**config.mk**
```make
export PLATFORM = asap7
export DESIGN_NAME = program_loader
export DESIGN_NICKNAME = d
export VERILOG_FILES = /design/src/rtl/program_loader.sv
export SDC_FILE = /design/constraint.sdc
export NUM_CORES = 1
export LEC_CHECK = 0
export BUFFER_PORTS_ARGS = -buffer_cell BUFx2_ASAP7_75t_R
export CAP_MARGIN = 5
export CORE_ASPECT_RATIO = 0.75
export CORE_MARGIN = 1
export CORE_UTILIZATION = 62
export CORNER = TC
export CTS_CLUSTER_DIAMETER = 8
export DETAILED_ROUTE_END_ITERATION = 6
export PLACE_DENSITY = 0.87
export SLEW_MARGIN = 20
export SYNTH_ARGS = -nofsm -noshare
export SYNTH_HDL_FRONTEND = slang
export SYNTH_SLANG_ARGS = --single-unit
```
**constraint.sdc**
```tcl
# times in ps, capacitances in fF
create_clock -name clk -period 946 [get_ports clk]
set_input_delay 0 -clock clk [delete_from_list [all_inputs] [get_ports clk]]
set_output_delay 0 -clock clk [all_outputs]
set_load 2 [all_outputs]
```
**src/rtl/program_loader.sv**
```systemverilog
// -----------------------------------------------------------------------------
// program_loader
//
// Writer side of the program memory. It consumes a little-endian byte stream
// (2-byte word count N, then N 32-bit words with the least-significant byte
// first) and writes each assembled word into program memory through a
// single-cycle write port. The CPU is held until a complete image is loaded.
//
// Optional feature macro: PROGRAM_LOADER_CHECKSUM_EN
//   When defined, an 8-bit XOR of all data bytes must follow the image. A
//   match finishes the load; a mismatch aborts it.
//
// Ports:
//   clk           in   rising-edge clock
//   rst_n         in   asynchronous active-low reset
//   start         in   single-cycle pulse that begins a load (IDLE/DONE/ERROR)
//   byte_in       in   stream data byte
//   byte_valid    in   byte_in is valid
//   byte_ready    out  loader accepts a byte this cycle
//   pm_we         out  program memory write enable, one pulse per word
//   pm_addr       out  program memory word address
//   pm_wdata      out  program memory write data
//   cpu_hold      out  CPU stalled while 1 (low only once an image is loaded)
//   load_done     out  image loaded successfully
//   load_err      out  load aborted (N too large or checksum mismatch)
//   words_loaded  out  words written in the current load
// -----------------------------------------------------------------------------
module program_loader #(
  parameter int program_mem_width = 32,
  parameter int program_mem_depth = 4096,
  parameter int program_mem_addr  = 12
) (
  input  logic                          clk,
  input  logic                          rst_n,
  input  logic                          start,
  input  logic [7:0]                    byte_in,
  input  logic                          byte_valid,
  output logic                          byte_ready,
  output logic                          pm_we,
  output logic [program_mem_addr-1:0]   pm_addr,
  output logic [program_mem_width-1:0]  pm_wdata,
  output logic                          cpu_hold,
  output logic                          load_done,
  output logic                          load_err,
  output logic [program_mem_addr:0]     words_loaded
);

  localparam int          WL_W    = program_mem_addr + 1;
  localparam logic [15:0] DEPTH16 = 16'(program_mem_depth);

  typedef enum logic [2:0] {
    S_IDLE   = 3'd0,
    S_HDR_LO = 3'd1,
    S_HDR_HI = 3'd2,
    S_LOAD   = 3'd3,
`ifdef PROGRAM_LOADER_CHECKSUM_EN
    S_CHECK  = 3'd4,
`endif
    S_DONE   = 3'd5,
    S_ERROR  = 3'd6
  } state_t;

  state_t                        r_state;
  state_t                        w_state_nxt;
  logic                          r_byte_ready;
  logic                          r_pm_we;
  logic [program_mem_addr-1:0]   r_pm_addr;
  logic [program_mem_width-1:0]  r_pm_wdata;
  logic                          r_cpu_hold;
  logic                          r_load_done;
  logic                          r_load_err;
  logic [WL_W-1:0]               r_words_loaded;
  logic [1:0]                    r_byte_idx;
  logic [7:0]                    r_n_lo;
  logic [15:0]                   r_n;
`ifdef PROGRAM_LOADER_CHECKSUM_EN
  logic [7:0]                    r_xsum;
`endif

  logic                          w_accept;
  logic                          w_start_ok;
  logic [15:0]                   w_n_full;
  logic [WL_W-1:0]               w_wl_inc;
  logic                          w_last_word;
  logic                          w_ready_nxt;

  // Handshake, header assembly and end-of-image detection
  always_comb begin
    w_accept    = byte_valid & r_byte_ready;
    w_n_full    = {byte_in, r_n_lo};
    w_wl_inc    = r_words_loaded + WL_W'(1);
    w_last_word = (16'(w_wl_inc) == r_n);
    w_start_ok  = start & ((r_state == S_IDLE) || (r_state == S_DONE) ||
                           (r_state == S_ERROR));
  end

  // Next-state decode
  always_comb begin
    w_state_nxt = r_state;
    case (r_state)
      S_IDLE: begin
        if (w_start_ok) w_state_nxt = S_HDR_LO;
        else            w_state_nxt = S_IDLE;
      end
      S_HDR_LO: begin
        if (w_accept) w_state_nxt = S_HDR_HI;
        else          w_state_nxt = S_HDR_LO;
      end
      S_HDR_HI: begin
        if (!w_accept)                w_state_nxt = S_HDR_HI;
        else if (w_n_full == 16'd0)   w_state_nxt = S_DONE;
        else if (w_n_full > DEPTH16)  w_state_nxt = S_ERROR;
        else                          w_state_nxt = S_LOAD;
      end
      S_LOAD: begin
        if (w_accept && (r_byte_idx == 2'd3) && w_last_word) begin
`ifdef PROGRAM_LOADER_CHECKSUM_EN
          w_state_nxt = S_CHECK;
`else
          w_state_nxt = S_DONE;
`endif
        end else begin
          w_state_nxt = S_LOAD;
        end
      end
`ifdef PROGRAM_LOADER_CHECKSUM_EN
      S_CHECK: begin
        if (!w_accept)              w_state_nxt = S_CHECK;
        else if (byte_in == r_xsum) w_state_nxt = S_DONE;
        else                        w_state_nxt = S_ERROR;
      end
`endif
      S_DONE: begin
        if (w_start_ok) w_state_nxt = S_HDR_LO;
        else            w_state_nxt = S_DONE;
      end
      S_ERROR: begin
        if (w_start_ok) w_state_nxt = S_HDR_LO;
        else            w_state_nxt = S_ERROR;
      end
      default: w_state_nxt = S_IDLE;
    endcase
  end

  // Bytes are taken in every state that is still consuming the stream
  always_comb begin
    case (w_state_nxt)
      S_HDR_LO, S_HDR_HI, S_LOAD: w_ready_nxt = 1'b1;
`ifdef PROGRAM_LOADER_CHECKSUM_EN
      S_CHECK:                    w_ready_nxt = 1'b1;
`endif
      default:                    w_ready_nxt = 1'b0;
    endcase
  end

  // State register
  always_ff @(posedge clk or negedge rst_n) begin
    if (!rst_n) r_state <= S_IDLE;
    else        r_state <= w_state_nxt;
  end

  // Status flags registered from the next state so they align with it
  always_ff @(posedge clk or negedge rst_n) begin
    if (!rst_n) begin
      r_byte_ready <= 1'b0;
      r_cpu_hold   <= 1'b1;
      r_load_done  <= 1'b0;
      r_load_err   <= 1'b0;
    end else begin
      r_byte_ready <= w_ready_nxt;
      r_cpu_hold   <= (w_state_nxt != S_DONE);
      r_load_done  <= (w_state_nxt == S_DONE);
      r_load_err   <= (w_state_nxt == S_ERROR);
    end
  end

  // Header capture, word assembly and memory write port
  always_ff @(posedge clk or negedge rst_n) begin
    if (!rst_n) begin
      r_pm_we        <= 1'b0;
      r_pm_addr      <= '0;
      r_pm_wdata     <= '0;
      r_words_loaded <= '0;
      r_byte_idx     <= 2'd0;
      r_n_lo         <= 8'd0;
      r_n            <= 16'd0;
    end else begin
      r_pm_we <= 1'b0;
      if (w_start_ok) begin
        r_words_loaded <= '0;
        r_byte_idx     <= 2'd0;
      end
      if ((r_state == S_HDR_LO) && w_accept) r_n_lo <= byte_in;
      if ((r_state == S_HDR_HI) && w_accept) r_n    <= w_n_full;
      if ((r_state == S_LOAD) && w_accept) begin
        // Lane select: byte index 0..3 maps to bits [7:0]..[31:24]
        r_pm_wdata[{r_byte_idx, 3'b000} +: 8] <= byte_in;
        r_byte_idx <= r_byte_idx + 2'd1;
        if (r_byte_idx == 2'd3) begin
          // Word complete: write pulse next cycle at the pre-increment count
          r_pm_we        <= 1'b1;
          r_pm_addr      <= r_words_loaded[program_mem_addr-1:0];
          r_words_loaded <= w_wl_inc;
        end
      end
    end
  end

`ifdef PROGRAM_LOADER_CHECKSUM_EN
  // Running XOR of data bytes only; header bytes are excluded
  always_ff @(posedge clk or negedge rst_n) begin
    if (!rst_n)                            r_xsum <= 8'd0;
    else if (w_start_ok)                   r_xsum <= 8'd0;
    else if ((r_state == S_LOAD) && w_accept) r_xsum <= r_xsum ^ byte_in;
    else                                   r_xsum <= r_xsum;
  end
`endif

  assign byte_ready   = r_byte_ready;
  assign pm_we        = r_pm_we;
  assign pm_addr      = r_pm_addr;
  assign pm_wdata     = r_pm_wdata;
  assign cpu_hold     = r_cpu_hold;
  assign load_done    = r_load_done;
  assign load_err     = r_load_err;
  assign words_loaded = r_words_loaded;

endmodule

```
**asap7_excerpts/config.mk**
```make
# Excerpt of asap7/config.mk
# The design's config.mk overrides what is set with ?=.
export DONT_USE_CELLS          = *x1p*_ASAP7* *xp*_ASAP7*
export DONT_USE_CELLS          += SDF* ICG*
export MIN_ROUTING_LAYER       ?= M2
export MIN_CLK_ROUTING_LAYER   ?= M4
export MAX_ROUTING_LAYER       ?= M7
```
**asap7_excerpts/tech.lef**
```lef
# Excerpt of asap7/lef/asap7_tech_1x_201209.lef
LAYER M2
  TYPE ROUTING ;
  DIRECTION HORIZONTAL ;
  WIDTH 0.018 ;
  PITCH 0.045 0.036 ;
END M2
LAYER M3
  TYPE ROUTING ;
  DIRECTION VERTICAL ;
  PITCH 0.036 ;
  WIDTH 0.018 ;
END M3
LAYER M4
  TYPE ROUTING ;
  DIRECTION HORIZONTAL ;
  PITCH 0.048 ;
  WIDTH 0.024 ;
END M4
LAYER M5
  TYPE ROUTING ;
  DIRECTION VERTICAL ;
  PITCH 0.048 ;
  WIDTH 0.024 ;
END M5
LAYER M6
  TYPE ROUTING ;
  DIRECTION HORIZONTAL ;
  PITCH 0.064 ;
  WIDTH 0.032 ;
END M6
LAYER M7
  TYPE ROUTING ;
  DIRECTION VERTICAL ;
  PITCH 0.064 ;
  WIDTH 0.032 ;
  TYPE ROUTING ;
  DIRECTION VERTICAL ;
END M7
# Excerpt of asap7/lef/asap7sc7p5t_28_R_1x_220121a.lef
SITE asap7sc7p5t
  CLASS CORE ;
  SIZE 0.054 BY 0.270 ;
END asap7sc7p5t
```
**asap7_excerpts/setRC.tcl**
```tcl
# Excerpt of asap7/setRC.tcl
# Resistance in kohm and capacitance in fF, per um of wire. Final timing uses extracted values instead.
set_layer_rc -layer M2 -resistance 4.62311E-02 -capacitance 1.84542E-01
set_layer_rc -layer M3 -resistance 3.63251E-02 -capacitance 1.53955E-01
set_layer_rc -layer M4 -resistance 2.03083E-02 -capacitance 1.89434E-01
set_layer_rc -layer M5 -resistance 1.93005E-02 -capacitance 1.71593E-01
set_layer_rc -layer M6 -resistance 1.18619E-02 -capacitance 1.76146E-01
set_layer_rc -layer M7 -resistance 1.25311E-02 -capacitance 1.47030E-01
set_wire_rc -signal -resistance 3.23151E-02 -capacitance 1.73323E-01
set_wire_rc -clock -resistance 5.13971E-02 -capacitance 1.44549E-01
```
**asap7_excerpts/cells.lib**
```liberty
/* Parts of the Liberty data used for synthesis and timing (excerpt, values as in the source).
   Cells: for some kinds of gate, the type with the most total area after synthesis of the first
   run. Some cells of the worst setup path after synthesis of the first run are included. Some of
   that path's arcs have their delay table, with only the index points near the path's slews and
   loads. Where several tables fit an arc's edges, the slowest sets its delay; tables that set no
   delay on this path are left out. Further tables are examples, with their first few index points
   only. All files have the units and conditions of the first. Other cells, attributes and tables
   are omitted. */
/* asap7/lib/NLDM/asap7sc7p5t_AO_RVT_TT_nldm_211120.lib.gz */
library (asap7sc7p5t_AO_RVT_TT_nldm_211120) {
  delay_model : table_lookup;
  capacitive_load_unit (1,ff);
  leakage_power_unit : "1pW";
  time_unit : "1ps";
  voltage_unit : "1V";
  input_threshold_pct_fall : 50;
  input_threshold_pct_rise : 50;
  nom_temperature : 25;
  nom_voltage : 0.7;
  output_threshold_pct_fall : 50;
  output_threshold_pct_rise : 50;
  slew_lower_threshold_pct_fall : 10;
  slew_lower_threshold_pct_rise : 10;
  slew_upper_threshold_pct_fall : 90;
  slew_upper_threshold_pct_rise : 90;
  operating_conditions (PVT_0P7V_25C) {
    process : 1;
    temperature : 25;
    voltage : 0.7;
  }
  lu_table_template (delay_template_7x7_x1) {
    variable_1 : input_net_transition;
    variable_2 : total_output_net_capacitance;
  }
  cell (AO21x1_ASAP7_75t_R) {
    area : 0.08748;
    leakage_power () {
      value : 121.333;
    }
    pin (Y) {
      direction : output;
      function : "(A1 * A2) + (B)";
      max_capacitance : 46.08;
    }
    pin (A1) {
      direction : input;
      capacitance : 0.556025;
    }
    pin (A2) {
      direction : input;
      capacitance : 0.57002;
    }
    pin (B) {
      direction : input;
      capacitance : 0.570737;
    }
  }
  cell (AOI211x1_ASAP7_75t_R) {
    area : 0.17496;
    pin (Y) {
      direction : output;
      function : "(!A1 * !B * !C) + (!A2 * !B * !C)";
      max_capacitance : 46.08;
      timing () {
        related_pin : "A1";
        timing_sense : negative_unate;
        timing_type : combinational;
        cell_fall (delay_template_7x7_x1) {
          index_1 ("20, 40, 80");
          index_2 ("1.44, 2.88, 5.76");
          values ( \
            "22.1262, 30.5335, 47.0603", \
            "26.6168, 35.3856, 51.9213", \
            "33.9003, 43.6982, 61.5834" \
          );
        }
      }
    }
    pin (A1) {
      direction : input;
      capacitance : 0.821352;
    }
    pin (A2) {
      direction : input;
      capacitance : 0.905058;
    }
    pin (B) {
      direction : input;
      capacitance : 0.880672;
    }
    pin (C) {
      direction : input;
      capacitance : 0.96419;
    }
  }
}
/* asap7/lib/NLDM/asap7sc7p5t_INVBUF_RVT_TT_nldm_220122.lib.gz */
library (asap7sc7p5t_INVBUF_RVT_TT_nldm_211120) {
  lu_table_template (delay_template_7x7_x1) {
    variable_1 : input_net_transition;
    variable_2 : total_output_net_capacitance;
  }
  cell (BUFx6f_ASAP7_75t_R) {
    area : 0.1458;
    pin (Y) {
      direction : output;
      function : "A";
      max_capacitance : 184.32;
      timing () {
        related_pin : "A";
        timing_sense : positive_unate;
        timing_type : combinational;
        cell_fall (delay_template_7x7_x1) {
          index_1 ("20, 40");
          index_2 ("2.88, 5.76, 11.52");
          values ( \
            "21.2604, 23.4789, 27.2467", \
            "27.2737, 29.6023, 33.501" \
          );
        }
      }
    }
    pin (A) {
      direction : input;
      capacitance : 1.20287;
    }
  }
  cell (INVx1_ASAP7_75t_R) {
    area : 0.04374;
    leakage_power () {
      value : 51.1588;
    }
    pin (Y) {
      direction : output;
      function : "!A";
      max_capacitance : 46.08;
    }
    pin (A) {
      direction : input;
      capacitance : 0.619928;
    }
  }
  cell (INVx2_ASAP7_75t_R) {
    area : 0.05832;
    pin (Y) {
      direction : output;
      function : "!A";
      max_capacitance : 92.16;
      timing () {
        related_pin : "A";
        timing_sense : negative_unate;
        timing_type : combinational;
        cell_rise (delay_template_7x7_x1) {
          index_1 ("20, 40, 80");
          index_2 ("1.44, 2.88");
          values ( \
            "11.0707, 14.8192", \
            "14.8689, 20.0835", \
            "20.0249, 27.2426" \
          );
        }
      }
    }
    pin (A) {
      direction : input;
      capacitance : 1.19281;
    }
  }
}
/* asap7/lib/NLDM/asap7sc7p5t_SEQ_RVT_TT_nldm_220123.lib */
library (asap7sc7p5t_SEQ_RVT_TT_nldm_220123) {
  lu_table_template (delay_template_7x7) {
    variable_1 : input_net_transition;
    variable_2 : total_output_net_capacitance;
  }
  power_lut_template (passive_power_template_7x1) {
    variable_1 : input_transition_time;
  }
  cell (DFFASRHQNx1_ASAP7_75t_R) {
    area : 0.37908;
    leakage_power () {
      value : 288.555;
    }
    pin (QN) {
      direction : output;
      function : "IQN";
      max_capacitance : 46.08;
      timing () {
        related_pin : "CLK";
        timing_sense : non_unate;
        timing_type : rising_edge;
        cell_fall (delay_template_7x7) {
          index_1 ("5, 10");
          index_2 ("0.72, 1.44");
          values ( \
            "52.3163, 58.133", \
            "54.0278, 59.8579" \
          );
        }
      }
    }
    pin (CLK) {
      direction : input;
      capacitance : 0.462899;
      internal_power () {
        when : "(!D * !RESETN * !SETN * !QN)";
        rise_power (passive_power_template_7x1) {
          index_1 ("5, 10, 20");
          values ( \
            "0.267014, 0.264108, 0.259228" \
          );
        }
      }
    }
    pin (D) {
      direction : input;
      capacitance : 0.561679;
    }
    pin (RESETN) {
      direction : input;
      capacitance : 0.73979;
    }
    pin (SETN) {
      direction : input;
      capacitance : 1.07945;
    }
    ff (IQN,IQNN) {
      clear : "!SETN";
      clocked_on : "CLK";
      next_state : "!D";
      preset : "!RESETN";
    }
  }
}
/* asap7/lib/NLDM/asap7sc7p5t_SIMPLE_RVT_TT_nldm_211120.lib.gz */
library (asap7sc7p5t_SIMPLE_RVT_TT_nldm_211120) {
  lu_table_template (delay_template_7x7_x1) {
    variable_1 : input_net_transition;
    variable_2 : total_output_net_capacitance;
  }
  cell (AND3x2_ASAP7_75t_R) {
    area : 0.10206;
    pin (Y) {
      direction : output;
      function : "(A * B * C)";
      max_capacitance : 92.16;
      timing () {
        related_pin : "C";
        timing_sense : positive_unate;
        timing_type : combinational;
        cell_rise (delay_template_7x7_x1) {
          index_1 ("10, 20");
          index_2 ("1.44, 2.88");
          values ( \
            "29.4697, 33.7003", \
            "31.2282, 35.4503" \
          );
        }
      }
    }
    pin (A) {
      direction : input;
      capacitance : 0.590458;
    }
    pin (B) {
      direction : input;
      capacitance : 0.550805;
    }
    pin (C) {
      direction : input;
      capacitance : 0.584114;
    }
  }
  cell (NOR2x1_ASAP7_75t_R) {
    area : 0.08748;
    leakage_power () {
      value : 82.0628;
    }
    pin (Y) {
      direction : output;
      function : "(!A * !B)";
      max_capacitance : 46.08;
    }
    pin (A) {
      direction : input;
      capacitance : 1.00136;
    }
    pin (B) {
      direction : input;
      capacitance : 1.01718;
    }
  }
  cell (OR3x1_ASAP7_75t_R) {
    area : 0.08748;
    pin (Y) {
      direction : output;
      function : "(A) + (B) + (C)";
      max_capacitance : 46.08;
      timing () {
        related_pin : "C";
        timing_sense : positive_unate;
        timing_type : combinational;
        cell_fall (delay_template_7x7_x1) {
          index_1 ("20, 40");
          index_2 ("1.44, 2.88, 5.76, 11.52");
          values ( \
            "34.7543, 40.6799, 50.9759, 70.111", \
            "38.4776, 44.4442, 54.7112, 73.8859" \
          );
        }
      }
    }
    pin (A) {
      direction : input;
      capacitance : 0.591509;
    }
    pin (B) {
      direction : input;
      capacitance : 0.553062;
    }
    pin (C) {
      direction : input;
      capacitance : 0.553348;
    }
  }
  cell (XNOR2x2_ASAP7_75t_R) {
    area : 0.16038;
    pin (Y) {
      direction : output;
      function : "(A * B) + (!A * !B)";
      max_capacitance : 92.16;
      timing () {
        related_pin : "A";
        timing_sense : negative_unate;
        timing_type : combinational;
        when : "!B";
        cell_rise (delay_template_7x7_x1) {
          index_1 ("10, 20, 40, 80");
          index_2 ("1.44, 2.88, 5.76");
          values ( \
            "30.276, 33.5852, 39.6059", \
            "32.8098, 36.1155, 42.1273", \
            "36.9053, 40.2208, 46.2383", \
            "42.6232, 45.9272, 51.9456" \
          );
        }
      }
    }
    pin (A) {
      direction : input;
      capacitance : 0.972655;
    }
    pin (B) {
      direction : input;
      capacitance : 0.940348;
    }
  }
}
```
* Word level (Yosys, flattened, before mapping)
Cells that the tools add are included.
** Storage, ports and cells
- Flip-flop bits (word level) :: 91
- Bits of input ports :: 12
- Output and inout port bits :: 62
- Word-level logic and storage cells :: 63
** Cells by class
- Add/sub/neg operators :: 3
- Magnitude comparators :: 1
- Equality and inequality tests :: 13
- Shifts and indexed selects :: 2
- Multiplexer cells :: 18
- Bitwise gates (word level) :: 2
- Reduce and logical (&&, ||, !) cells :: 12
** Operators by type and width (count)
- $mux 13 :: 3
- $bwmux 32 :: 1
- $shift 8x7->32 const A :: 1
- $shiftx 8x7->32 :: 1
- $mux 3 :: 6
- $pmux 3 s6 :: 1
- $eq 13x16->1 :: 1
- $gt 16x13->1 const B :: 1
- $logic_not 16->1 :: 1
- $add 13x1->13 const B :: 1
- $eq 3x2->1 const B :: 4
- $eq 3x3->1 const B :: 4
- $neg 5->7 :: 1
- $eq 3x1->1 const B :: 2
- $mux 2 :: 3
- $logic_and 1x1->1 :: 5
- $mux 1 :: 4
- $logic_not 3->1 :: 1
- $ne 3x3->1 const B :: 1
- $reduce_or 3->1 :: 1
- $add 2x1->2 const B :: 1
- $and 1x1->1 :: 2
- $eq 2x2->1 const B :: 1
- $logic_or 1x1->1 :: 2
- other kinds (2) :: 2

* Depth between registers and ports, before layout
Gate-level depths: netlist of the first run.
- Word-level depth :: 9
- Depth in mapped cells :: 10

* Worst setup path before layout of the first run
OpenSTA, ideal clock, no wires.
- Kind :: register -> register
- Start :: register r_words_loaded[3] (netlist: words_loaded[3])
- End :: register r_load_err (netlist: load_err)
- Data arrival time :: 355.0 ps
- Path slack :: 570.8 ps
- Cell stages (with the launch flop) :: 10
- Buffers on the path :: 1
- Clock period less this slack :: 375.2 ps
- Cell sequence :: DFFASRHQNx1 > BUFx6f > OR4x1 > OR3x1 > XNOR2x2 > AND5x1 > AND4x1 > AOI211x1 > INVx2 > AND3x2
** Between the ends
- Word-level cells in the longest chain between the ends :: 6
** RTL lines
- from (decl) :: line 72 : logic [WL_W-1:0] r_words_loaded;
- from (signal assigned) :: line 203 : r_words_loaded <= w_wl_inc;
- $add 13x1->13 :: line 91 : w_wl_inc = r_words_loaded + WL_W'(1);
- $eq 13x16->1 :: line 92 : w_last_word = (16'(w_wl_inc) == r_n);
- $logic_and 1x1->1 :: line 116 : if (w_accept && (r_byte_idx == 2'd3) && w_last_word) begin
- $mux 3 :: line 116
- $pmux 3 s6 :: line 100 : case (r_state)
- via w_state_nxt[2] :: line 64 : state_t w_state_nxt;
- $eq 3x3->1 :: line 173 : r_load_err <= (w_state_nxt == S_ERROR);
- to (signal assigned) :: line 173
- to (decl) :: line 71 : logic r_load_err;
The timed path passes the listed nets, and every way through them passes these cells.
A chain may end at the register's enable or synchronous reset.

* Final worst setup path of the first run
- Start :: register r_state[1]
- End :: register r_words_loaded[1] (netlist: words_loaded[1])
** Between the ends
- Word-level cells in the longest chain between the ends :: 7
- Elaborated cells between the ends (all ways) :: 11
- Those cells by class :: eq/ne: 3; mux: 3; bitwise: 1; reduce/logical: 4
** RTL lines
- from (decl) :: line 63 : state_t r_state;
- from (signal assigned) :: line 159 : else r_state <= w_state_nxt;
- $eq 3x3->1 or $logic_not 3->1 (tied branches) :: line 93 : w_start_ok = start & ((r_state == S_IDLE) || (r_state == S_DONE) ||
- $logic_or 1x1->1 (2 in series) :: line 93
- $and 1x1->1 :: line 93
- $mux 13 :: line 189 : if (w_start_ok) begin
- $mux 13 :: line 199 : if (r_byte_idx == 2'd3) begin
- $mux 13 * :: line 195 : if ((r_state == S_LOAD) && w_accept) begin
Every way passes the cells marked *; elsewhere a longest branch is shown, timed or not.

* Cells and area after synthesis of the first run, for the excerpt's cell types
** Instances and area
- DFFASRHQNx1 :: count 91, area of all instances 34.496 µm²
- AO21x1 :: count 62, area of all instances 5.424 µm²
- INVx1 :: count 77, area of all instances 3.368 µm²
- NOR2x1 :: count 35, area of all instances 3.062 µm²
- XNOR2x2 :: count 11, area of all instances 1.764 µm²
- OR3x1 :: count 18, area of all instances 1.575 µm²
- AOI211x1 :: count 4, area of all instances 0.700 µm²
- BUFx6f :: count 2, area of all instances 0.292 µm²
- INVx2 :: count 2, area of all instances 0.117 µm²
- AND3x2 :: count 1, area of all instances 0.102 µm²
- types not in the excerpt (20) :: count 171, area of all instances 16.782 µm²
- all cells :: count 474, area of all instances 67.680 µm²

* Cell delays on the worst setup path before layout of the first run
OpenSTA, ideal clock, no wires.
** Launch
- Kind :: register -> register
- Clock arrival at the launching flip-flop :: 0.0 ps
** Arcs
- DFFASRHQNx1 :: pins CLK -> QN, edge in and out rise -> fall, input transition 0.0 ps, fanout 1, load 1.20 fF, arc delay 54.5 ps, output arrival 54.5 ps
- BUFx6f :: pins A -> Y, edge in and out fall -> fall, input transition 25.6 ps, fanout 8, load 5.98 fF, arc delay 25.3 ps, output arrival 79.8 ps
- OR4x1 :: pins B -> Y, edge in and out fall -> fall, input transition 11.9 ps, fanout 3, load 2.35 fF, arc delay 44.0 ps, output arrival 123.8 ps
- OR3x1 :: pins C -> Y, edge in and out fall -> fall, input transition 25.4 ps, fanout 4, load 2.96 fF, arc delay 42.0 ps, output arrival 165.8 ps
- XNOR2x2 :: pins A -> Y, edge in and out fall -> rise, input transition 26.8 ps, fanout 1, load 0.51 fF, arc delay 32.1 ps, output arrival 197.9 ps
- AND5x1 :: pins E -> Y, edge in and out rise -> rise, input transition 8.9 ps, fanout 1, load 0.55 fF, arc delay 40.1 ps, output arrival 238.0 ps
- AND4x1 :: pins C -> Y, edge in and out rise -> rise, input transition 15.3 ps, fanout 2, load 1.91 fF, arc delay 37.6 ps, output arrival 275.5 ps
- AOI211x1 :: pins A1 -> Y, edge in and out rise -> fall, input transition 24.8 ps, fanout 4, load 3.55 fF, arc delay 35.5 ps, output arrival 311.1 ps
- INVx2 :: pins A -> Y, edge in and out fall -> rise, input transition 55.6 ps, fanout 2, load 1.15 fF, arc delay 15.7 ps, output arrival 326.7 ps
- AND3x2 :: pins C -> Y, edge in and out rise -> rise, input transition 17.8 ps, fanout 1, load 0.56 fF, arc delay 28.3 ps, output arrival 355.0 ps
** End of the path
- Data arrival time :: 355.0 ps
- Data required time :: 925.8 ps
- Path slack :: 570.8 ps

==> results.json, run 1 <==
{
  "die_h_um": 11.0,
  "fin_tns_setup_ps": 0,
  "rr_worst_depth": 8,
  "area.growth.synth_to_final_pct": 18.7,
  "p_leak_nw": 55.0,
  "multiInputGateArea_um2": 27.6,
  "drt_iter0_drc": 167,
  "yosys-top-cells-area": "DFFASRHQNx1, AO21x1, INVx1",
  "drc": 0,
  "crit_arrival_ps": 614,
  "grt_pass1_vias": 4501,
  "clkPwrFrac_pct": 13.9,
  "grt_pass1_wl_um": 2180,
  "drive_gt1_share_pct": 26.4,
  "fmax_mhz": 1770,
  "cts_buffer_depth": 2,
  "path_clk_slew_ps": 27,
  "setup_viol": 0,
  "synth_area_leader_cell": "DFFASRHQNx1",
  "maxCapViolations": 0,
  "crit_path_start_kind": "flop",
  "drt-vias-per-instance": 6.88,
  "fp.dieArea_um2": 155,
  "critical_path_class": "reg2reg",
  "holdWs_ps": 1.76,
  "syn_area_um2": 67.7,
  "cts_root_buffer": "BUFx4",
  "min_period_over_period_pct": 59.7,
  "syn_area_per_cell_um2": 0.143,
  "cts_sinks": 91,
  "intPower_mw": 0.290,
  "cts_tree": "built",
  "slowest_stage": "INVx1",
  "drv_slew": 0,
  "cts_max_level": 3,
  "gp_congestion": 0.580,
  "cts_hold_buf": 25,
  "fin_nets": 660,
  "path_common_cell": "INVx1",
  "portBuffers": 73,
  "ant_nets": 0,
  "rsz0062_at_grt": "false",
  "grt_max_degree": 65,
  "use_m4_pct": 3.89,
  "fin_crit_ps": 565,
  "power_frac_seq_pct": 42.5,
  "yosysSeqAreaShare_pct": 51.0,
  "coreArea_um2": 107,
  "wire_per_inst_um": 1.90,
  "yosysWarnings": 1,
  "holdPathStages": 4,
  "clock_latency_ps": 66,
  "globalRoute.busiestLayer": "M2",
  "swShare_pct": 38.0,
  "m3_usage_pct": 22.0,
  "path_cells": "INVx1, AND3x1, NAND2x1, INVx1, NAND2x1, INVx1, OA21x2, AO21x1",
  "irDropWorstVdd_mv": 1.53,
  "ff_latch_area_um2": 34.5,
  "initial_core_util_pct": 63.4,
  "ys_ff_latch": 91,
  "netlist_instances": 474,
  "yosys.area.top_type_share_pct": 51.0,
  "hpwl_um": 967,
  "numCtsBuffers": 9,
  "critPathTopFamily": "simple AND/OR/NAND/NOR gates",
  "critPathBufInv": 3,
  "p_comb_share_pct": 43.6,
  "dr.pass1.iters": 5,
  "grt.m2_usage_pct": 26.0,
  "slew_headroom_pct": 31.0,
  "grt_overflow": 0,
  "finClkSkew_ps": 4.61,
  "p_sw_mw": 0.178,
  "hold_viol": 0,
  "vias": 4939,
  "end_kind": "flop",
  "cellPowerDensity_nw_per_um2": 5820,
  "cts_resized": 0,
  "synth_cell_types": 30,
  "antenna_cells": 0,
  "drt_wl_total_um": 1370,
  "fp.dieW_um": 14.1,
  "track_usage_pct": 11.1,
  "io_pins": 74,
  "crit_cells": 8,
  "fp-row-count": 33,
  "postCtsSetupBuffers": 0,
  "worstMarginPinSlew_ps": 221,
  "status": "finished clean",
  "path_max_fanout": 27,
  "hp-class": "in2reg",
  "fill_cells": 542,
  "critPathRequiredTime_ps": 995,
  "slowest_delay_ps": 146
}
## stage by stage
stage | power (mW) | instances | cell area [um^2] | setup WS [ps] | utilization [%]
final | 0.467 | 718 | 80.4 | 381 | 75.2
after global routing | 0.483 | 718 | 80.4 | 355 | 75.2
after CTS | 0.467 | 718 | 80.4 | 394 | 75.2
after detailed placement | 0.402 | 678 | 76.9 | 397 | 72.0
after global placement | 0.397 | 678 | 76.9 | 412 | 72.0
after floorplan | 0.361 | 564 | 71.6 | 571 | -
## logic make-up (layout without fill, tap and decap cells)
logic type	count (synthesis)	in the layout	share of synthesized area, %
buffers and inverters	105	193	8.19
other	1	91	0.0646
xor gates and xnor gates	17	17	4.05
and+or+nand+nor	141	141	19.0
DFF	91	91	51.0
AOI/OAI and AO/OA	119	119	17.7
## layer usage
metal  wire (um)  share of wire, %
M2           437                32
M6             0                 0
M3           676                50
M7             0                 0
M5            35               2.6
M4           216                16
## power by group through the flow
stage	sequential, mW	combinational, mW	clock, mW
floorplan	0.190	0.171	0
global placement	0.201	0.196	0
detailed placement	0.202	0.200	0
CTS	0.199	0.203	0.0647
global route	0.202	0.213	0.0677
finish	0.199	0.204	0.0649
## final cells by class
cell class | count | share of cell area (%)
clock inverters | 3 | 0.345
tie cells | 91 | 4.95
well taps | 66 | 2.40
inverters | 79 | 4.34
clock buffers | 12 | 1.67
multi-input cells | 277 | 34.3
flip-flops and latches | 91 | 42.9
repair buffers | 99 | 9.02
## cell usage in the layout, fill, tap and decap left out, drive strengths merged
master | Yosys | routed
BUF | 26 | 111
DFFASRHQN | 91 | 91
TIEHI | 1 | 91
INV | 79 | 82
AO21 | 62 | 62
NOR2 | 36 | 36
AND3 | 32 | 32
NAND2 | 25 | 25
OA21 | 25 | 25
OR3 | 18 | 18
AOI21 | 14 | 14
XNOR2 | 12 | 12
AND4 | 7 | 7
OAI21 | 7 | 7
AND2 | 7 | 7
OR2 | 6 | 6
XOR2 | 5 | 5
AO32 | 5 | 5
OR4 | 4 | 4
AOI211 | 4 | 4
NOR3 | 3 | 3
AND5 | 3 | 3
OAI22 | 1 | 1
AO22 | 1 | 1
## worst reg2reg max path: cells and delay by family (launching register included)
| kind | cells | stage delay (ps) |
|---|---|---|
| AOI/OAI and AO/OA | 2 | 39 |
| buffers and inverters | 3 | 208 |
| and+or+nand+nor | 3 | 216 |
| DFF | 1 | 86 |
## path summary, 6_finish.rpt
check | endpoint | start | slack, ps
max in group asynchronous | cpu_hold | rst_n | 852
worst max register to register | words_loaded[1] | r_state[1] | 381
worst max-delay path | words_loaded[1] | r_state[1] | 381
worst min register to register | pm_addr[1] | pm_addr[1] | 58
worst min-delay path | pm_wdata[21] | byte_in[5] | 2
min in group asynchronous | load_err | rst_n | 8
## cells in the mapped netlist
library cell  number
AND2x2             7
AND3x1            31
AND3x2             1
AND4x1             7
AND5x1             3
AO21x1            62
AO22x1             1
AO32x1             5
AOI211x1           4
AOI21x1           14
BUFx2             23
BUFx3              1
BUFx6f             2
DFFASRHQNx1       91
INVx1             77
INVx2              2
NAND2x1           25
NOR2x1            35
NOR2x2             1
NOR3x1             3
OA21x2            25
OAI21x1            7
OAI22x1            1
OR2x2              6
OR3x1             18
OR4x1              4
TIEHIx1            1
XNOR2x1            1
XNOR2x2           11
XOR2x2             5
## registers in the layout, summed over array words and instances, names as in the netlist
signal and count:
byte_ready 1, words_loaded 13, pm_wdata 32, load_err 1, pm_we 1, r_byte_idx 2
cpu_hold 1, r_n 16, r_state 3, load_done 1, pm_addr 12, r_n_lo 8
(Power assumes the default switching activity.)
==> run 2: changes to the inputs <==
--- a/config.mk
+++ b/config.mk
@@ -9,11 +9,11 @@
 export CAP_MARGIN = 5
 export CORE_ASPECT_RATIO = 0.75
 export CORE_MARGIN = 1
-export CORE_UTILIZATION = 62
+export CORE_UTILIZATION = 58
 export CORNER = TC
 export CTS_CLUSTER_DIAMETER = 8
 export DETAILED_ROUTE_END_ITERATION = 6
-export PLACE_DENSITY = 0.87
+export PLACE_DENSITY = 0.82
 export SLEW_MARGIN = 20
 export SYNTH_ARGS = -nofsm -noshare
 export SYNTH_HDL_FRONTEND = slang
==> constraint.sdc (replaced) <==
# times in ps, capacitances in fF
create_clock -name clk -period 520 [get_ports clk]
set_input_delay 0 -clock clk [delete_from_list [all_inputs] [get_ports clk]]
set_output_delay 0 -clock clk [all_outputs]
set_load 2 [all_outputs]
==> run 2 against run 1 <==
Effect of this change:
- global-route usage shrank 0.30 points
- hold slack worse by 0.82 ps
- clock-buffer cell count shrank 1
- first-iteration DRC count decreased by 26%
- critical path type unchanged
==> results.json, run 2 (synthesis results as in run 1) <==
{
  "area.growth.synth_to_final_pct": 19.0,
  "fin_crit_ps": 433,
  "vias": 4923,
  "hold_viol": 0,
  "final_common_cell": "BUFx2",
  "rsz0062_at_grt": "false",
  "layout_setup_ws_ps": 87.3,
  "fp.dieW_um": 14.5,
  "power_frac_seq_pct": 42.6,
  "fmax_mhz": 2310,
  "gp_congestion": 0.553,
  "cellPowerDensity_nw_per_um2": 10600,
  "wire_per_inst_um": 1.94,
  "worstMarginPinSlew_ps": 203,
  "path_cells": "OR4x1, OR3x1, XNOR2x2, AND5x1, AND4x1, AOI211x1, INVx2, AND3x2",
  "dr.pass1.iters": 3,
  "hpwl_um": 967,
  "status": "finished clean",
  "r2r_slack_ps": 87,
  "crit_end": "load_err",
  "mostFrequentLayoutCells": "BUFx2, DFFASRHQNx1, TIEHIx1",
  "irDropWorstVdd_mv": 3.21,
  "maxCapViolations": 0,
  "dpl_worst_slack_ps": 94.7,
  "place_inst": 685,
  "largest_reg_flops": 32,
  "grt_pass1_vias": 4410,
  "postCtsSetupBuffers": 0,
  "slowest_stage": "DFFASRHQNx1",
  "crit_path_start_kind": "flop",
  "cts_max_level": 3,
  "grt_pass1_wl_um": 2250,
  "fin_tns_setup_ps": 0,
  "cts_resized": 0,
  "p_leak_nw": 55.6,
  "clkPwrFrac_pct": 13.7,
  "path_max_fanout": 8,
  "io_pins": 74,
  "cts_root_buffer": "BUFx4",
  "drt-vias-per-instance": 6.83,
  "fill_cells": 593,
  "startpoint": "words_loaded[3]",
  "timing.rr.end": "load_err",
  "grt_max_degree": 47,
  "portBuffers": 73,
  "finClkSkew_ps": 4.56,
  "cts_buffer_depth": 2,
  "drt_wl_total_um": 1400,
  "end_kind": "flop",
  "die_h_um": 11.4,
  "timing.rr.start": "words_loaded[3]",
  "cts_tree": "built",
  "p_comb_share_pct": 43.6,
  "path_clk_slew_ps": 27,
  "grt_overflow": 0,
  "holdWs_ps": 0.947,
  "initial_core_util_pct": 59.4,
  "cts_hold_buf": 21,
  "critPathRequiredTime_ps": 568,
  "setup_viol": 0,
  "numCtsBuffers": 9,
  "slowest_delay_ps": 91,
  "ant_nets": 0,
  "fin_cells": 721,
  "slew_headroom_pct": 36.7,
  "fp-row-count": 34,
  "hp-class": "in2reg",
  "rr_worst_depth": 8,
  "fin_nets": 661,
  "min_period_over_period_pct": 83.2,
  "drt_iter0_drc": 124,
  "drv_slew": 0,
  "coreArea_um2": 114,
  "clock_latency_ps": 65,
  "drive_gt1_share_pct": 26.5,
  "drc": 0,
  "intPower_mw": 0.526,
  "antenna_cells": 0,
  "cts_sinks": 91,
  "p_sw_mw": 0.324,
  "swShare_pct": 38.1,
  "critical_path_class": "reg2reg",
  "track_usage_pct": 10.8,
  "crit_arrival_ps": 481,
  "fp.dieArea_um2": 164
}
==> run 2: worst max-delay path: cells and delay by family, from the launching register on <==
| family | cells | cell delay (ps) |
|---|---|---|
| AND/OR/NAND/NOR | 5 | 232 |
| buffers and inverters | 1 | 17 |
| AO/OA/AOI/OAI | 1 | 40 |
| XOR/XNOR | 1 | 33 |
| flip-flops | 1 | 91 |
==> run 2: final cells by class <==
cell class / instances / area [um^2] / area share (%)
tap: 68 / 1.98 / 2.46
tie: 91 / 3.98 / 4.94
clock inverter: 4 / 0.306 / 0.380
inverter: 79 / 3.48 / 4.33
sequential: 91 / 34.5 / 42.8
multi-input combinational: 277 / 27.6 / 34.3
clock buffer: 11 / 1.27 / 1.58
timing repair buffer: 100 / 7.39 / 9.18
==> run 2: layer usage <==
layer  GRT usage [%]  wire length, um
M7                 0                0
M6                 0                0
M5              2.46               43
M4              3.55              226
M3              20.4              651
M2              26.9              480
==> run 2: worst min path at each step <==
stage                    start         endpoint  slack, ps  depth (start not counted)
floorplan                rst_n         cpu_hold        -27                          0
global placement         rst_n         load_err         28                          1
detailed placement       rst_n         load_err         28                          1
CTS                      start  words_loaded[5]        0.5                          5
global route             start  words_loaded[5]        0.5                          5
finish              byte_in[0]        r_n_lo[0]        0.9                          4
==> run 2: metrics by stage <==
stage          total power [mW]  instance area (um^2)  utilization (%)
2_1_floorplan             0.658                  71.6                -
3_3_place_gp              0.727                  77.4             67.9
3_5_place_dp              0.735                  77.4             67.9
4_1_cts                   0.850                  80.5             70.6
5_1_grt                   0.879                  80.5             70.6
6_report                  0.850                  80.5             70.6
==> run 2: power groups by stage <==
| stage | clock (mW) | sequential [mW] | combinational [mW] |
|---|---|---|---|
| global placement | 0 | 0.365 | 0.362 |
| floorplan | 0 | 0.346 | 0.312 |
| detailed placement | 0 | 0.367 | 0.367 |
| CTS | 0.117 | 0.362 | 0.372 |
| global route | 0.123 | 0.367 | 0.390 |
| finish | 0.117 | 0.362 | 0.371 |
==> run 3: changes to the inputs <==
--- a/config.mk
+++ b/config.mk
@@ -9,11 +9,11 @@
 export CAP_MARGIN = 5
 export CORE_ASPECT_RATIO = 0.75
 export CORE_MARGIN = 1
-export CORE_UTILIZATION = 58
+export CORE_UTILIZATION = 52
 export CORNER = TC
 export CTS_CLUSTER_DIAMETER = 8
 export DETAILED_ROUTE_END_ITERATION = 6
-export PLACE_DENSITY = 0.82
+export PLACE_DENSITY = 0.78
 export SLEW_MARGIN = 20
 export SYNTH_ARGS = -nofsm -noshare
 export SYNTH_HDL_FRONTEND = slang
==> constraint.sdc (replaced) <==
# times in ps, capacitances in fF
create_clock -name clk -period 350 [get_ports clk]
set_input_delay 0 -clock clk [delete_from_list [all_inputs] [get_ports clk]]
set_output_delay 0 -clock clk [all_outputs]
set_load 2 [all_outputs]
==> run 3 against run 2 <==
Effect of this change:
- the flow now finishes with violations (setup timing)
- final cell count up 6.1%
- die area is 9.7% higher
- clock power up 68%
- design area grew 5.4%
- first-iteration DRC count increased by 69%
- register-to-register slack worse by 100 ps
- hold slack worse by 0.13 ps
- clock-buffer cell count increased by 2
- global-route usage fell by 0.24 points
- sequential cell count unchanged
- sequential power up 44%
- highest routed layer unchanged
==> results.json, run 3 (synthesis results as in run 1) <==
{
  "cellPowerDensity_nw_per_um2": 15600,
  "clkPwrFrac_pct": 14.8,
  "failed_checks": "setup timing",
  "cts_tree": "built",
  "fin_crit_ps": 364,
  "cts_root_buffer": "BUFx4",
  "startpoint": "words_loaded[2]",
  "grt_pass1_vias": 4688,
  "grt_pass1_wl_um": 2400,
  "path_clk_slew_ps": 27,
  "coreArea_um2": 128,
  "hold_viol": 0,
  "drt_wl_total_um": 1490,
  "final_cell_area_um2": 84.8,
  "irDropWorstVdd_mv": 4.47,
  "hp-class": "in2reg",
  "end_kind": "flop",
  "worstMarginPinSlew_ps": 146,
  "timing.rr.start": "words_loaded[2]",
  "fin_nets": 701,
  "crit_path_start_kind": "flop",
  "dpl_worst_slack_ps": -17.1,
  "r2r_slack_ps": -14,
  "initial_core_util_pct": 53.1,
  "clock_latency_ps": 66,
  "p_comb_share_pct": 45.7,
  "antenna_cells": 0,
  "cts_sinks": 91,
  "critical_path_class": "reg2reg",
  "critPathRequiredTime_ps": 411,
  "fp-row-count": 36,
  "p_sw_mw": 0.491,
  "drt-vias-per-instance": 6.57,
  "intPower_mw": 0.835,
  "wire_per_inst_um": 1.95,
  "min_period_over_period_pct": 104,
  "grt_overflow": 0,
  "gp_congestion": 0.547,
  "p_leak_nw": 63.3,
  "numCtsBuffers": 9,
  "drive_gt1_share_pct": 30.9,
  "cts_max_level": 3,
  "finClkSkew_ps": 4.78,
  "path_max_fanout": 3,
  "finalPower_mw": 1.33,
  "rsz0062_at_grt": "true",
  "dr.pass1.iters": 4,
  "hpwl_um": 1050,
  "portBuffers": 73,
  "io_pins": 74,
  "mostFrequentLayoutCells": "BUFx2, DFFASRHQNx1, TIEHIx1",
  "holdCritStartpoint": "byte_in[0]",
  "drc": 0,
  "status": "finished, violations left",
  "fp.dieArea_um2": 180,
  "fill_cells": 668,
  "ant_nets": 0,
  "drv_slew": 0,
  "placed_area_um2": 80.1,
  "maxCapViolations": 0,
  "fin_tns_setup_ps": -47.6,
  "largest_reg_flops": 32,
  "grt_max_degree": 55,
  "setup_viol": 4,
  "die_h_um": 11.9,
  "cts_buffer_depth": 2,
  "holdWs_ps": 0.813,
  "drt_iter0_drc": 209,
  "final_common_cell": "BUFx2",
  "crit_arrival_ps": 425,
  "layout_setup_ws_ps": -13.8,
  "track_usage_pct": 10.5,
  "slew_headroom_pct": 54.2,
  "area.growth.synth_to_final_pct": 25.3,
  "fmax_mhz": 2750,
  "fp.dieW_um": 15.2,
  "vias": 5023,
  "swShare_pct": 37.0,
  "power_frac_seq_pct": 39.4
}
[run 3: area by class of cell]
type	count	area, um^2	share of cell area, %
clock buffer	13	1.71	2.01
tie	91	3.98	4.69
sequential	91	34.5	40.7
clock inverter	2	0.175	0.206
multi-input combinational	277	27.6	32.6
inverter	79	3.48	4.11
timing repair buffer	140	11.3	13.3
tap	72	2.10	2.48
[run 3: repair_timing]
item | 4_1_cts | 5_1_grt
endpoints found under the hold margin | 107 | 5
resized for setup | 0 | 1
gates cloned | 0 | 0
setup buffers | 2 | 0
hold buffers | 25 | 2
setup endpoints to repair | 4 | 4
pin swaps | 9 | 2
[run 3: path summary, 6_finish.rpt]
check,cells past startpoint,to
max,9,cpu_hold
min,4,pm_wdata[16]
max reg2reg,9,cpu_hold
min reg2reg,1,pm_addr[10]
max in group asynchronous,8,r_n[12]
min in group asynchronous,6,cpu_hold
[run 3: critical path, stage by stage, from the launching register on]
cell and delay [ps]:
DFFASRHQNx1 63, BUFx3 24, XNOR2x2 36, XNOR2x2 29, AND4x1 33, AND5x1 41
AND4x2 42, AOI211x1 30, BUFx3 30, OR3x1 28
[run 3: routing by layer]
| layer | wire length, um | GRT usage, % |
|---|---|---|
| M2 | 531 | 25.9 |
| M4 | 214 | 3.28 |
| M3 | 695 | 20.4 |
| M6 | 0 | 0 |
| M5 | 48 | 2.43 |
| M7 | 0 | 0 |
[run 3: per-stage QoR]
stage / std cells / utilization, %
4_1_cts: 761 / 65.9
5_1_grt: 765 / 66.5
3_5_place_dp: 719 / 62.8
2_1_floorplan: 564 / -
3_3_place_gp: 719 / 62.8
6_report: 765 / 66.5
[run 3: power groups by stage]
stage / Sequential (mW) / Clock [mW] / Combinational [mW]
finish: 0.523 / 0.197 / 0.606
global placement: 0.528 / 0 / 0.579
CTS: 0.522 / 0.197 / 0.603
detailed placement: 0.531 / 0 / 0.588
floorplan: 0.514 / 0 / 0.464
global route: 0.530 / 0.206 / 0.636
